`src/rtl/s_machine_pkg.sv`:
```
// s_machine_pkg: opcodes, stage states and flag bit positions shared by the S-Machine datapath.
package s_machine_pkg;
    localparam logic [3:0] OP_INC  = 4'h2;
    localparam logic [3:0] OP_ADD  = 4'h4;
    localparam logic [3:0] OP_SUB  = 4'h5;
    localparam logic [3:0] OP_OR   = 4'h6;
    localparam logic [3:0] OP_AND  = 4'h7;
    localparam logic [3:0] OP_XOR  = 4'h8;
    localparam logic [3:0] OP_SHR  = 4'h9;
    localparam logic [3:0] OP_MOV  = 4'hA;
    localparam logic [3:0] OP_EXCH = 4'hB;
    localparam logic [3:0] OP_CMP  = 4'hC;
    localparam logic [3:0] OP_SET  = 4'hD;
    localparam logic [3:0] OP_CLR  = 4'hE;

    localparam int FLAG_Z = 2;
    localparam int FLAG_N = 1;
    localparam int FLAG_C = 0;

    typedef enum logic [1:0] {ST_IDLE, ST_EXEC, ST_WB} state_t;
endpackage

```
`src/rtl/wb_decode.sv`:
```
// wb_decode: maps the opcode field (and INC's target bit) to per-register write enables.
module wb_decode
    import s_machine_pkg::*;
(
    input  logic [15:11] i_ir,
    output logic         o_we_a,
    output logic         o_we_b,
    output logic         o_we_flags
);
    logic [3:0] w_op;
    logic       w_arith;

    assign w_op       = i_ir[15:12];
    assign w_arith    = (w_op >= OP_ADD) && (w_op <= OP_SHR);
    assign o_we_a     = (w_op == OP_INC && !i_ir[11]) || w_arith || w_op == OP_EXCH;
    assign o_we_b     = (w_op == OP_INC && i_ir[11]) || w_op == OP_MOV || w_op == OP_EXCH;
    assign o_we_flags = w_op == OP_INC || w_arith || w_op == OP_CMP || w_op == OP_SET || w_op == OP_CLR;
endmodule

```
`src/rtl/alu_exec_stage.sv`:
```
// alu_exec_stage: owns A/B/flags, holds an instruction on the ALU for a settle interval,
// then writes back the enabled results; also accepts direct register loads while idle.
module alu_exec_stage
    import s_machine_pkg::*;
#(
    parameter int SETTLE_CYCLES = 1
) (
    input  logic        clk,
    input  logic        rst_n,
    input  logic        inst_valid,
    output logic        inst_ready,
    input  logic [15:0] inst,
    input  logic        ld_valid,
    output logic        ld_ready,
    input  logic        ld_sel,
    input  logic [15:0] ld_data,
    output logic [15:0] alu_inst,
    output logic [15:0] alu_a,
    output logic [15:0] alu_b,
    output logic        alu_z,
    output logic        alu_n,
    output logic        alu_c,
    input  logic [15:0] res_a,
    input  logic [15:0] res_b,
    input  logic        res_z,
    input  logic        res_n,
    input  logic        res_c,
    output logic [15:0] reg_a,
    output logic [15:0] reg_b,
    output logic [2:0]  flags,
    output logic        busy,
    output logic        done
);
    state_t      r_state, w_next;
    logic [15:0] r_ir, r_a, r_b;
    logic [2:0]  r_flags;
    logic [3:0]  r_cnt;
    logic        w_idle, w_wb, w_we_a, w_we_b, w_we_flags;

    wb_decode u_wb_decode (
        .i_ir      (r_ir[15:11]),
        .o_we_a    (w_we_a),
        .o_we_b    (w_we_b),
        .o_we_flags(w_we_flags)
    );

    assign w_idle = r_state == ST_IDLE;
    assign w_wb   = r_state == ST_WB;

    always_ff @(posedge clk or negedge rst_n)
        if (!rst_n) r_state <= ST_IDLE;
        else        r_state <= w_next;

    always_comb
        w_next = w_idle              ? (inst_valid ? ST_EXEC : ST_IDLE) :
                 r_state == ST_EXEC  ? (r_cnt == '0 ? ST_WB : ST_EXEC) :
                                       ST_IDLE;

    always_ff @(posedge clk or negedge rst_n)
        if (!rst_n) begin
            r_ir    <= '0;
            r_cnt   <= '0;
            r_a     <= '0;
            r_b     <= '0;
            r_flags <= '0;
        end else begin
            if (w_idle && inst_valid) begin
                r_ir  <= inst;
                r_cnt <= 4'(SETTLE_CYCLES - 1);
            end else if (r_state == ST_EXEC && r_cnt != '0) begin
                r_cnt <= r_cnt - 4'd1;
            end
            // loads and writeback live in disjoint states, so they never collide
            if (w_idle && ld_valid && !ld_sel) r_a <= ld_data;
            else if (w_wb && w_we_a)           r_a <= res_a;
            if (w_idle && ld_valid && ld_sel)  r_b <= ld_data;
            else if (w_wb && w_we_b)           r_b <= res_b;
            if (w_wb && w_we_flags)            r_flags <= {res_z, res_n, res_c};
        end

    assign inst_ready = w_idle;
    assign ld_ready   = w_idle;
    assign busy       = !w_idle;
    assign done       = w_wb;
    assign alu_inst   = w_idle ? 16'h0000 : r_ir;
    assign alu_a      = r_a;
    assign alu_b      = r_b;
    assign alu_z      = r_flags[FLAG_Z];
    assign alu_n      = r_flags[FLAG_N];
    assign alu_c      = r_flags[FLAG_C];
    assign reg_a      = r_a;
    assign reg_b      = r_b;
    assign flags      = r_flags;
endmodule

```
`config.mk`:
```
export PLATFORM = ihp-sg13g2
export DESIGN_NAME = alu_exec_stage
export DESIGN_NICKNAME = d
export VERILOG_FILES = /design/src/rtl/s_machine_pkg.sv /design/src/rtl/wb_decode.sv /design/src/rtl/alu_exec_stage.sv
export SDC_FILE = /design/constraint.sdc
export NUM_CORES = 1
export LEC_CHECK = 0
export BUFFER_PORTS_ARGS = -buffer_cell sg13g2_buf_2
export CORE_ASPECT_RATIO = 1.4
export CORE_MARGIN = 30
export CORE_UTILIZATION = 47
export CTS_CLUSTER_DIAMETER = 60
export DETAILED_ROUTE_END_ITERATION = 8
export GPL_TIMING_DRIVEN = 0
export PLACE_DENSITY = 0.81
export SETUP_SLACK_MARGIN = 0.15
export SYNTH_ARGS = -nofsm -noshare
export SYNTH_HDL_FRONTEND = slang
export SYNTH_SLANG_ARGS = --single-unit
```
`constraint.sdc`:
```
create_clock -name clk -period 1.6 [get_ports clk]
set_clock_uncertainty 0.2 [all_clocks]
set_input_delay 0.08 -clock clk [delete_from_list [all_inputs] [get_ports clk]]
set_output_delay 0.08 -clock clk [all_outputs]
set_load 0.03 [all_outputs]
```
Yosys cells after proc, flatten, opt, wreduce, memory -nomap -nowiden
Cells that the tools add are included.
- register bits: 57
- logic and storage cells: 56
- RAM bits: 0
- memory bits (read-only): 0
- memories: 0
- bits in latches: 0
- output and inout bits: 90
- input bits: 72
- reduce and logical (&&, ||, !) cells: 28
- muxes and demuxes: 11
- order comparisons: 2
- $add $sub $neg: 1
- shift operators: 0
- eq/ne operators: 8
- bitwise operators: 0
- divide/modulo/power cells: 0
- multipliers: 0
- operators with widths (cell ; count):
    16-bit two-way mux ; 5
    4-bit == test, second input constant ; 5
    1-bit logical AND ; 11
    1-bit logical OR ; 8
    4-bit two-way mux ; 2
    2-bit two-way mux ; 3
    2-bit nonzero test ; 3
    4-bit by 2-bit == test with 1-bit output, second input constant ; 1
    4-bit by 3-bit >= comparator with 1-bit output, second input constant ; 1
    4-bit less-or-equal comparator, second input constant ; 1
    4-bit zero test ; 1
    4-bit nonzero test ; 1
    4-bit by 1-bit subtractor with 4-bit output, second input constant ; 1
    1-bit zero test ; 3
    2-bit by 1-bit == test with 1-bit output, second input constant ; 1
    2-bit == test, second input constant ; 1
    2-bit zero test ; 1
    1-bit two-way mux ; 1

Logic depth before layout (Yosys ltp)
Gate-level depths: netlist of run 1.
- word-level depth: 7
- mapped depth: 7
- mapped depth without buffers: 5

By module
Synthesis of run 1 repeated with hierarchy kept, for this count alone.
- cells, all modules: 361
- area, all modules: 6201.5 um^2
- modules (own cells, without submodules) (module ; area an instance (um^2) ; cells each ; times used ; seq. area each (um^2)):
    alu_exec_stage ; 6092.7 ; 349 ; 1 ; 2792.4
    wb_decode ; 108.8 ; 12 ; 1 ; 0.0

Least setup slack after synthesis of run 1
No wires, ideal clock.
- kind: reg2reg
- from: register r_state[0]
- to: register r_b[10] (netlist: alu_b[10])
- required time: 1.278 ns
- buffers on the path: 2
- setup time: 0.122 ns
- arrival: 1.119 ns
- clock period less this slack: 1.440 ns
- stages on the path, launching flop included: 8
- path slack: 0.160 ns
- path through: dfrbpq_1 > buf_8 > nor2b_2 > nand3b_1 > a21oi_2 > buf_8 > mux2_1 > mux2_1
- elaborated cells between the ends (all ways): 7
- those cells by class: 1 x eq/ne; 1 x mux; 5 x reduce/logical
- RTL lines (item ; RTL line ; text):
    start, declared ; alu_exec_stage.sv:34 ; state_t r_state, w_next;
    start signal, assigned ; alu_exec_stage.sv:52 ; else r_state <= w_next;
    2-bit == test ; alu_exec_stage.sv:48 ; assign w_wb = r_state == ST_WB;
    net done ; alu_exec_stage.sv:32 ; output logic done
    1-bit logical AND ; alu_exec_stage.sv:77 ; else if (w_wb && w_we_b) r_b <= res_b;
    2-bit nonzero test (no source line) ; n/a ;
    end signal, assigned ; alu_exec_stage.sv:76 ; if (w_idle && ld_valid && ld_sel) r_b <= ld_data;
    end signal, assigned ; alu_exec_stage.sv:77 ;
    end, declared ; alu_exec_stage.sv:35 ; logic [15:0] r_ir, r_a, r_b;
The timed path passes the listed nets, and every way through them passes these cells.
A chain may end at the register's enable or synchronous reset.

Worst setup path after layout of run 1
- from: register r_state[0]
- to: register r_a[3] (netlist: alu_a[3])
- word-level cells in the longest chain between the ends: 4
- elaborated cells between the ends (all ways): 7
- those cells by class: 1 x eq/ne; 1 x mux; 5 x reduce/logical
- RTL lines (item ; RTL line ; text):
    2-bit zero test ; alu_exec_stage.sv:47 ; assign w_idle = r_state == ST_IDLE;
    1-bit logical AND (2 in series) ; alu_exec_stage.sv:74 ; if (w_idle && ld_valid && !ld_sel) r_a <= ld_data;
    16-bit two-way mux or 2-bit nonzero test (tied branches) ; n/a ;
    end signal, assigned ; alu_exec_stage.sv:74 ;
    end signal, assigned ; alu_exec_stage.sv:75 ; else if (w_wb && w_we_a) r_a <= res_a;
    end, declared ; alu_exec_stage.sv:35 ;
Parallel ways exist; a longest one is shown, timed or not.

==> key figures, run 1 <==
Synthesis
  • Main combinational cell family by area after synthesis: multiplexers
  • Avg Inst Size Synth: 18.41 um2
  • Top post-synthesis cells by area: dfrbpq_1 53%, mux2_1 16%, buf_1 6.0%
  • Post-synthesis simple-gate area fraction: 9.685%
  • #FFs+latches synth: 57
  • Top cell type by total area after synthesis: dfrbpq_1
  • Post-synth net total: 356
  • Post-synth top area share: 53.43%
  • Xor-xnor portion of the synthesized cell area: 0%
  • Mux contribution to synthesized area: 17.91%
  • Post-synthesis compound-gate area fraction: 8.736%
  • Mapped Cells: 284
  • Syn Std Cell Area: 0.005227 mm2
  • Seq/Total Area, Yosys: 53.43%
  • Yosys cell types: 28
  • Yosys warns: 1

Critical path
  • Critical path class: flop to flop
  • Critical path peak fanout: 4
  • CP Launch Type: flop
  • Crit path top cell by count: buf_1
  • Slowest-stage cell, CP: dfrbpq_2
  • Req. time, crit path: 1.59 ns
  • Crit path DAT: 1.51 ns
  • CP cell instances: buf_8, buf_16, nor2_2, buf_2, inv_2, nor3_2, buf_1, buf_1, buf_1, buf_1, buf_2, a21oi_2, a22oi_1
  • R2R Path Start: r_state[0]$_DFF_PN0_
  • Critical path launch point: r_state[0]$_DFF_PN0_
  • CP Capture Type: flop
  • Slowest cell delay on critical path: 0.18 ns

STA
  • Minimum clock period: 1.518 ns
  • Final Hold Fails: 0
  • Worst hold margin: 0.09440 ns
  • Least-Margin Pin Slew: 0.2722 ns
  • Rel. slew slack: 89.14%
  • Fmax: 658.7 MHz
  • RSZ-0062 raised after global routing: yes
  • Fin. max-slew vios: 0
  • Final setup fails: 0
  • Tcrit/Tclk final: 94.88%
  • Max-fanout violation count: 1

Place
  • Placed Cells: 465
  • Placer Congestion: 0.5964
  • DP HPWL: 13560 um
  • Port bufs: 161

Route
  • DRT Pass-1 Iters: 5
  • Number of remaining DRC errors: 0
  • WL/cell: 39.64 um
  • Post-Route WL: 23470 um
  • Final ANT Viol Nets: 0
  • Vias per std cell: 6.159
  • Via count: 3646
  • 1st-iter DRT viols: 517

Floorplanning
  • Core region area: 0.01074 mm2
  • Row count: 32
  • N_taps: 0
  • Die ar.: 0.02756 mm2
  • Die H: 184.8 um
  • Initial Util: 48.67%
  • Width of the die: 149.1 um
  • # IOs: 162

Global routing
  • Largest net degree at the start of global routing: 17
  • GR Util All Layers: 10.39%
  • Initial antenna violation count: 0
  • Vias in the first global route: 3385
  • First-pass GRT wire length: 29850 um
  • Grt total ovfl: 0

Run
  • Max Cap Violations: 0

Cells and area
  • Ratio of cells with drive above 1 in the final layout: 41.89%
  • Fin cells: 592
  • Synth-to-layout area growth: 77.44%
  • Fin nets: 659
  • Diode count: 0
  • Commonest non-fill, non-tap cells in the layout: 164 x buf_2, 70 x dlygate4sd3_1, 67 x buf_1, 53 x dfrbpq_1, 45 x mux2_1
  • Most common cell after layout, fill and taps aside: buf_2

Hold path
  • Hold WC Path Type: input port to flop
  • Hold path start: inst_valid

CTS
  • H-tree lvl count: 4
  • Cts bufs inserted: 17
  • CTS max path bufs: 2
  • CTS root buf: buf_4
  • CTS tree: built
  • Clock Latency Late Sink: 0.33 ns
  • Clock transition at path regs: 0.03 ns
  • Clock sinks: 57

Pwr
  • Switching part of the total: 37.07%
  • Pleak: 210.8 nW
  • Flop pwr share: 34.3%
  • NetSw: 0.003514 W
  • Power Density: 1022 mW/mm2
  • Worst vdd ir: 9.126 mV
  • Cell Int Power: 0.005965 W
  • Clock Power Share: 13.0%
  • Logic pwr share: 52.7%

Outcome
  • Failing checks: max-fanout violations
  • Outcome: finished with violations
==> worst max-delay path: cells and delay by family, from the launching register on <==
kind            cells  cell delay [ns]
buf+inv             9             0.65
flops               1             0.18
compound gates      2             0.13
simple gates        2             0.21
==> area by class of cell <==
cell class	instances	area, um2
buffer	50	515.3
clock buffer	17	391.9
clock inverter	7	38.10
fill	319	1466
inverter	23	128.8
multi-input combinational	154	1976
sequential	57	2800
timing repair buffer	284	3426
==> state kept, by name, indices dropped and copies added, names as in the netlist <==
| signal | cells |
|---|---|
| r_cnt | 4 |
| alu_b | 16 |
| alu_a | 16 |
| r_state | 2 |
| flags | 3 |
| r_ir | 16 |
==> power by group through the flow <==
stage          clock network [W]  logic, W  registers (W)
4_1_cts                  0.00121   0.00422        0.00318
5_1_grt                  0.00130   0.00523        0.00329
3_3_place_gp                   0   0.00363        0.00315
3_5_place_dp                   0   0.00378        0.00317
6_report                 0.00123   0.00500        0.00326
2_1_floorplan                  0   0.00201        0.00350
==> Yosys cell counts <==
cell type and count:
nor2b_2 1, buf_1 43, nor2_1 5, mux2_1 45, and4_1 1, buf_4 1
nor3_2 1, nand4_1 1, a21o_1 1, a22oi_1 17, mux2_2 6, nand2_2 1
nor2b_1 16, dfrbpq_1 57, or2_1 1, o21ai_1 6, nand2_1 18, nand3_1 2
a21oi_1 21, and3_1 1, nand2b_1 2, buf_2 4, and2_1 2, nor3_1 3
buf_8 2, a21oi_2 1, inv_1 23, nand3b_1 2
==> final timing paths <==
kind                                         to  slack (ns)  cells after the start
hold reg to reg             r_ir[3]$_DFFE_PN0P_        0.12                      1
setup / recovery           alu_a[3]$_DFFE_PN0P_        0.08                     13
min in group asynchronous  r_state[0]$_DFF_PN0_        0.12                      3
setup reg to reg           alu_a[3]$_DFFE_PN0P_        0.08                     13
hold / removal             r_cnt[1]$_DFFE_PN0P_        0.09                      3
max in group asynchronous  alu_a[8]$_DFFE_PN0P_        0.62                      4
==> through the flow <==
step,total power (W),cell area (um2),worst slack [ns],setup TNS (ns),utilization (%)
floorplan,0.005510,5227,0.1596,0,-
global placement,0.006785,6688,0.1223,0,62.26
detailed placement,0.006952,6833,-0.2264,-3.278,63.61
CTS,0.008605,8718,0.1296,0,81.17
global route,0.009820,9275,0.01028,0,86.35
finish,0.009480,9275,0.08186,0,86.35
==> logic make-up (layout without fill, tap and decap cells) <==
kind of cell	after synthesis	in the layout
buffers and inverters	73	381
AND/OR/NAND/NOR	57	57
flip-flops	57	57
AO/OA/AOI/OAI	46	46
multiplexers	51	51
==> routing by layer <==
| layer | part of all wire, % | routed length (um) | vias up | track usage (%) |
|---|---|---|---|---|
| Metal1 | - | - | 1586 | - |
| Metal2 | 50 | 11650 | 1785 | 26.73 |
| Metal3 | 41 | 9570 | 266 | 14.96 |
| Metal4 | 9.4 | 2207 | 9 | 1.280 |
| Metal5 | 0.17 | 40 | - | 0 |
==> repair_timing <==
action                                 4_1_cts  5_1_grt
setup endpoints to repair                   56       47
hold buffers                                70        0
endpoints found under the hold margin       56        0
gates resized for setup                     38       71
setup buffers                               16       17
pin swaps                                    4       13
Note: power is estimated with default switching activity, not from simulation.
==> inputs of run 2 (changes only) <==
CORE_ASPECT_RATIO = 1.75   (was 1.4)
==> key figures, run 2 (synthesized netlist as in run 1, its figures left out) <==
Cells and area
  • Fin cells: 585 (-1.2%)
  • Most common cell after layout, fill and taps aside: buf_2
  • Post-route cell area: 0.009134 mm2 (-1.5%)
  • Ratio of cells with drive above 1 in the final layout: 39.83% (-2.1 points)
  • Commonest non-fill, non-tap cells in the layout: 157 x buf_2, 71 x dlygate4sd3_1, 67 x buf_1, 54 x dfrbpq_1, 45 x mux2_1
  • Diode count: 0 (unchanged)
  • Fin nets: 652 (-1.1%)
  • Synth-to-layout area growth: 74.73%

CTS
  • Clock sinks: 57 (unchanged)
  • H-tree lvl count: 4 (unchanged)
  • Clock transition at path regs: 0.03 ns (about the same)
  • CTS root buf: buf_4
  • Cts bufs inserted: 17 (unchanged)
  • CTS max path bufs: 2 (unchanged)
  • CTS tree: built
  • Clock Latency Late Sink: 0.34 ns (about the same)

Outcome
  • Outcome: finished with violations
  • Failing checks: max-fanout violations

Floorplanning
  • Core region area: 0.01078 mm2 (+0.34%)
  • Initial Util: 48.50% (-0.16 points)
  • Row count: 36 (+13%)
  • Die H: 199.5 um (+8.0%)
  • Width of the die: 139.7 um (-6.3%)
  • # IOs: 162 (unchanged)
  • Die ar.: 0.02788 mm2 (+1.2%)
  • N_taps: 0 (unchanged)

Critical path
  • Setup slack, reg-to-reg: 0.1 ns (+0.02 ns)
  • Worst r2r dst: r_ir[15]$_DFFE_PN0P_
  • Req. time, crit path: 1.61 ns (+0.02 ns)
  • FF-to-FF path depth: 10 (-3)
  • R2R Path Start: r_state[0]$_DFF_PN0_
  • Critical path launch point: r_state[0]$_DFF_PN0_
  • Critical path class: flop to flop
  • CP Launch Type: flop
  • CP Capture Type: flop
  • CP Capture Point: r_ir[15]$_DFFE_PN0P_
  • Crit path DAT: 1.51 ns (about the same)
  • Critical path peak fanout: 8 (+4)

Route
  • Via count: 3251 (-11%)
  • Post-Route WL: 19980 um (-15%)
  • Vias per std cell: 5.557 (-9.8%)
  • Number of remaining DRC errors: 0 (unchanged)
  • 1st-iter DRT viols: 235 (-55%)
  • WL/cell: 34.15 um (-14%)
  • Final ANT Viol Nets: 0 (unchanged)
  • DRT Pass-1 Iters: 4 (-1)

STA
  • Final setup fails: 0 (unchanged)
  • Final Hold Fails: 0 (unchanged)
  • Rel. slew slack: 89.50% (+0.35 points)
  • Max-fanout violation count: 1 (unchanged)
  • RSZ-0062 raised after global routing: yes
  • Minimum clock period: 1.501 ns (-0.01760 ns)
  • Fmax: 666.4 MHz (+1.2%)
  • Tcrit/Tclk final: 93.78% (-1.1 points)
  • Fin. max-slew vios: 0 (unchanged)
  • Least-Margin Pin Slew: 0.2633 ns (-0.008898 ns)

Global routing
  • Grt total ovfl: 0 (unchanged)
  • GRT Metal2 Usage: 25.37% (-1.4 points)
  • Largest net degree at the start of global routing: 17 (unchanged)
  • GR peak layer: Metal2
  • Metal4 Usage GRT: 0.9604% (-0.32 points)
  • Vias in the first global route: 3207 (-5.3%)
  • First-pass GRT wire length: 26800 um (-10%)
  • Metal3 Use GR: 12.51% (-2.5 points)
  • Initial antenna violation count: 0 (unchanged)
  • GR Util All Layers: 9.282% (-1.1 points)

Hold path
  • WHS Path Cells: 2 (-1)
  • Hold WC Path Type: flop to flop

Pwr
  • Worst vdd ir: 13.58 mV (+49%)
  • Power Density: 998.4 mW/mm2 (-2.3%)
  • Pleak: 216.8 nW (+2.9%)
  • Overall power: 0.009119 W (-3.8%)

Place
  • Placed Cells: 466 (+0.22%)
  • Placer Congestion: 0.5983 (+0.32%)
  • DP HPWL: 13130 um (-3.2%)
  • Port bufs: 161 (unchanged)
  • Post-DP Area: 0.006840 mm2 (+0.11%)

Run
  • Max Cap Violations: 0 (unchanged)
run 2: routing by layer:
metal,share of wire (%),vias to the layer above,wire [um]
Metal4,5.6,0,1116
Metal3,38,124,7510
Metal2,57,1552,11350
Metal1,-,1575,-
Metal5,0,-,0
run 2: critical path, cell delays in order, from the launching register on:
cell and delay [ns]:
dfrbpq_1 0.18, buf_8 0.08, buf_16 0.07, nor2_2 0.08, buf_2 0.11, buf_8 0.09
buf_1 0.08, nand2_2 0.07, buf_4 0.10, buf_2 0.15, mux2_1 0.18
run 2: worst min path at each step:
stage,from,endpoint,slack [ns]
after floorplan,inst_valid,r_cnt[1]$_DFFE_PN0P_,-0.05
after global placement,inst_valid,r_cnt[1]$_DFFE_PN0P_,0.05
after detailed placement,inst_valid,r_cnt[1]$_DFFE_PN0P_,0.06
after CTS,inst_valid,r_cnt[1]$_DFFE_PN0P_,0.08
after global routing,inst[2],r_ir[2]$_DFFE_PN0P_,0.09
final,alu_a[12]$_DFFE_PN0P_,alu_a[12]$_DFFE_PN0P_,0.11
run 2: per-stage QoR:
stage / util, % / setup TNS, ns / worst slack (ns) / hold slack, ns
after global routing: 84.75 / 0 / 0.02444 / 0.08595
after global placement: 62.05 / 0 / 0.09070 / 0.04930
after detailed placement: 63.47 / -4.940 / -0.3509 / 0.06163
final: 84.75 / 0 / 0.09946 / 0.1073
after floorplan: - / 0 / 0.1596 / -0.04850
after CTS: 80.98 / 0 / 0.1024 / 0.07805
run 2: repair_timing:
item / 4_1_cts / 5_1_grt
hold endpoints to repair: 57 / 0
pin swaps: 1 / 6
gates resized for setup: 35 / 55
hold buffers: 71 / 0
setup buffers: 12 / 12
setup endpoints to repair: 64 / 43
run 2: final cells by class:
class | count | area, um2
plain buffers | 50 | 504.4
clock buffers | 17 | 391.9
clock inverters | 7 | 38.10
fillers | 334 | 1644
inverters | 23 | 127.0
multi-input cells | 154 | 1949
flip-flops and latches | 57 | 2798
repair buffers | 277 | 3326
run 2: power by group:
group          switching, W  internal, W
logic               0.00248      0.00224
registers          0.000335      0.00286
clock network      0.000434     0.000765
total               0.00325      0.00587
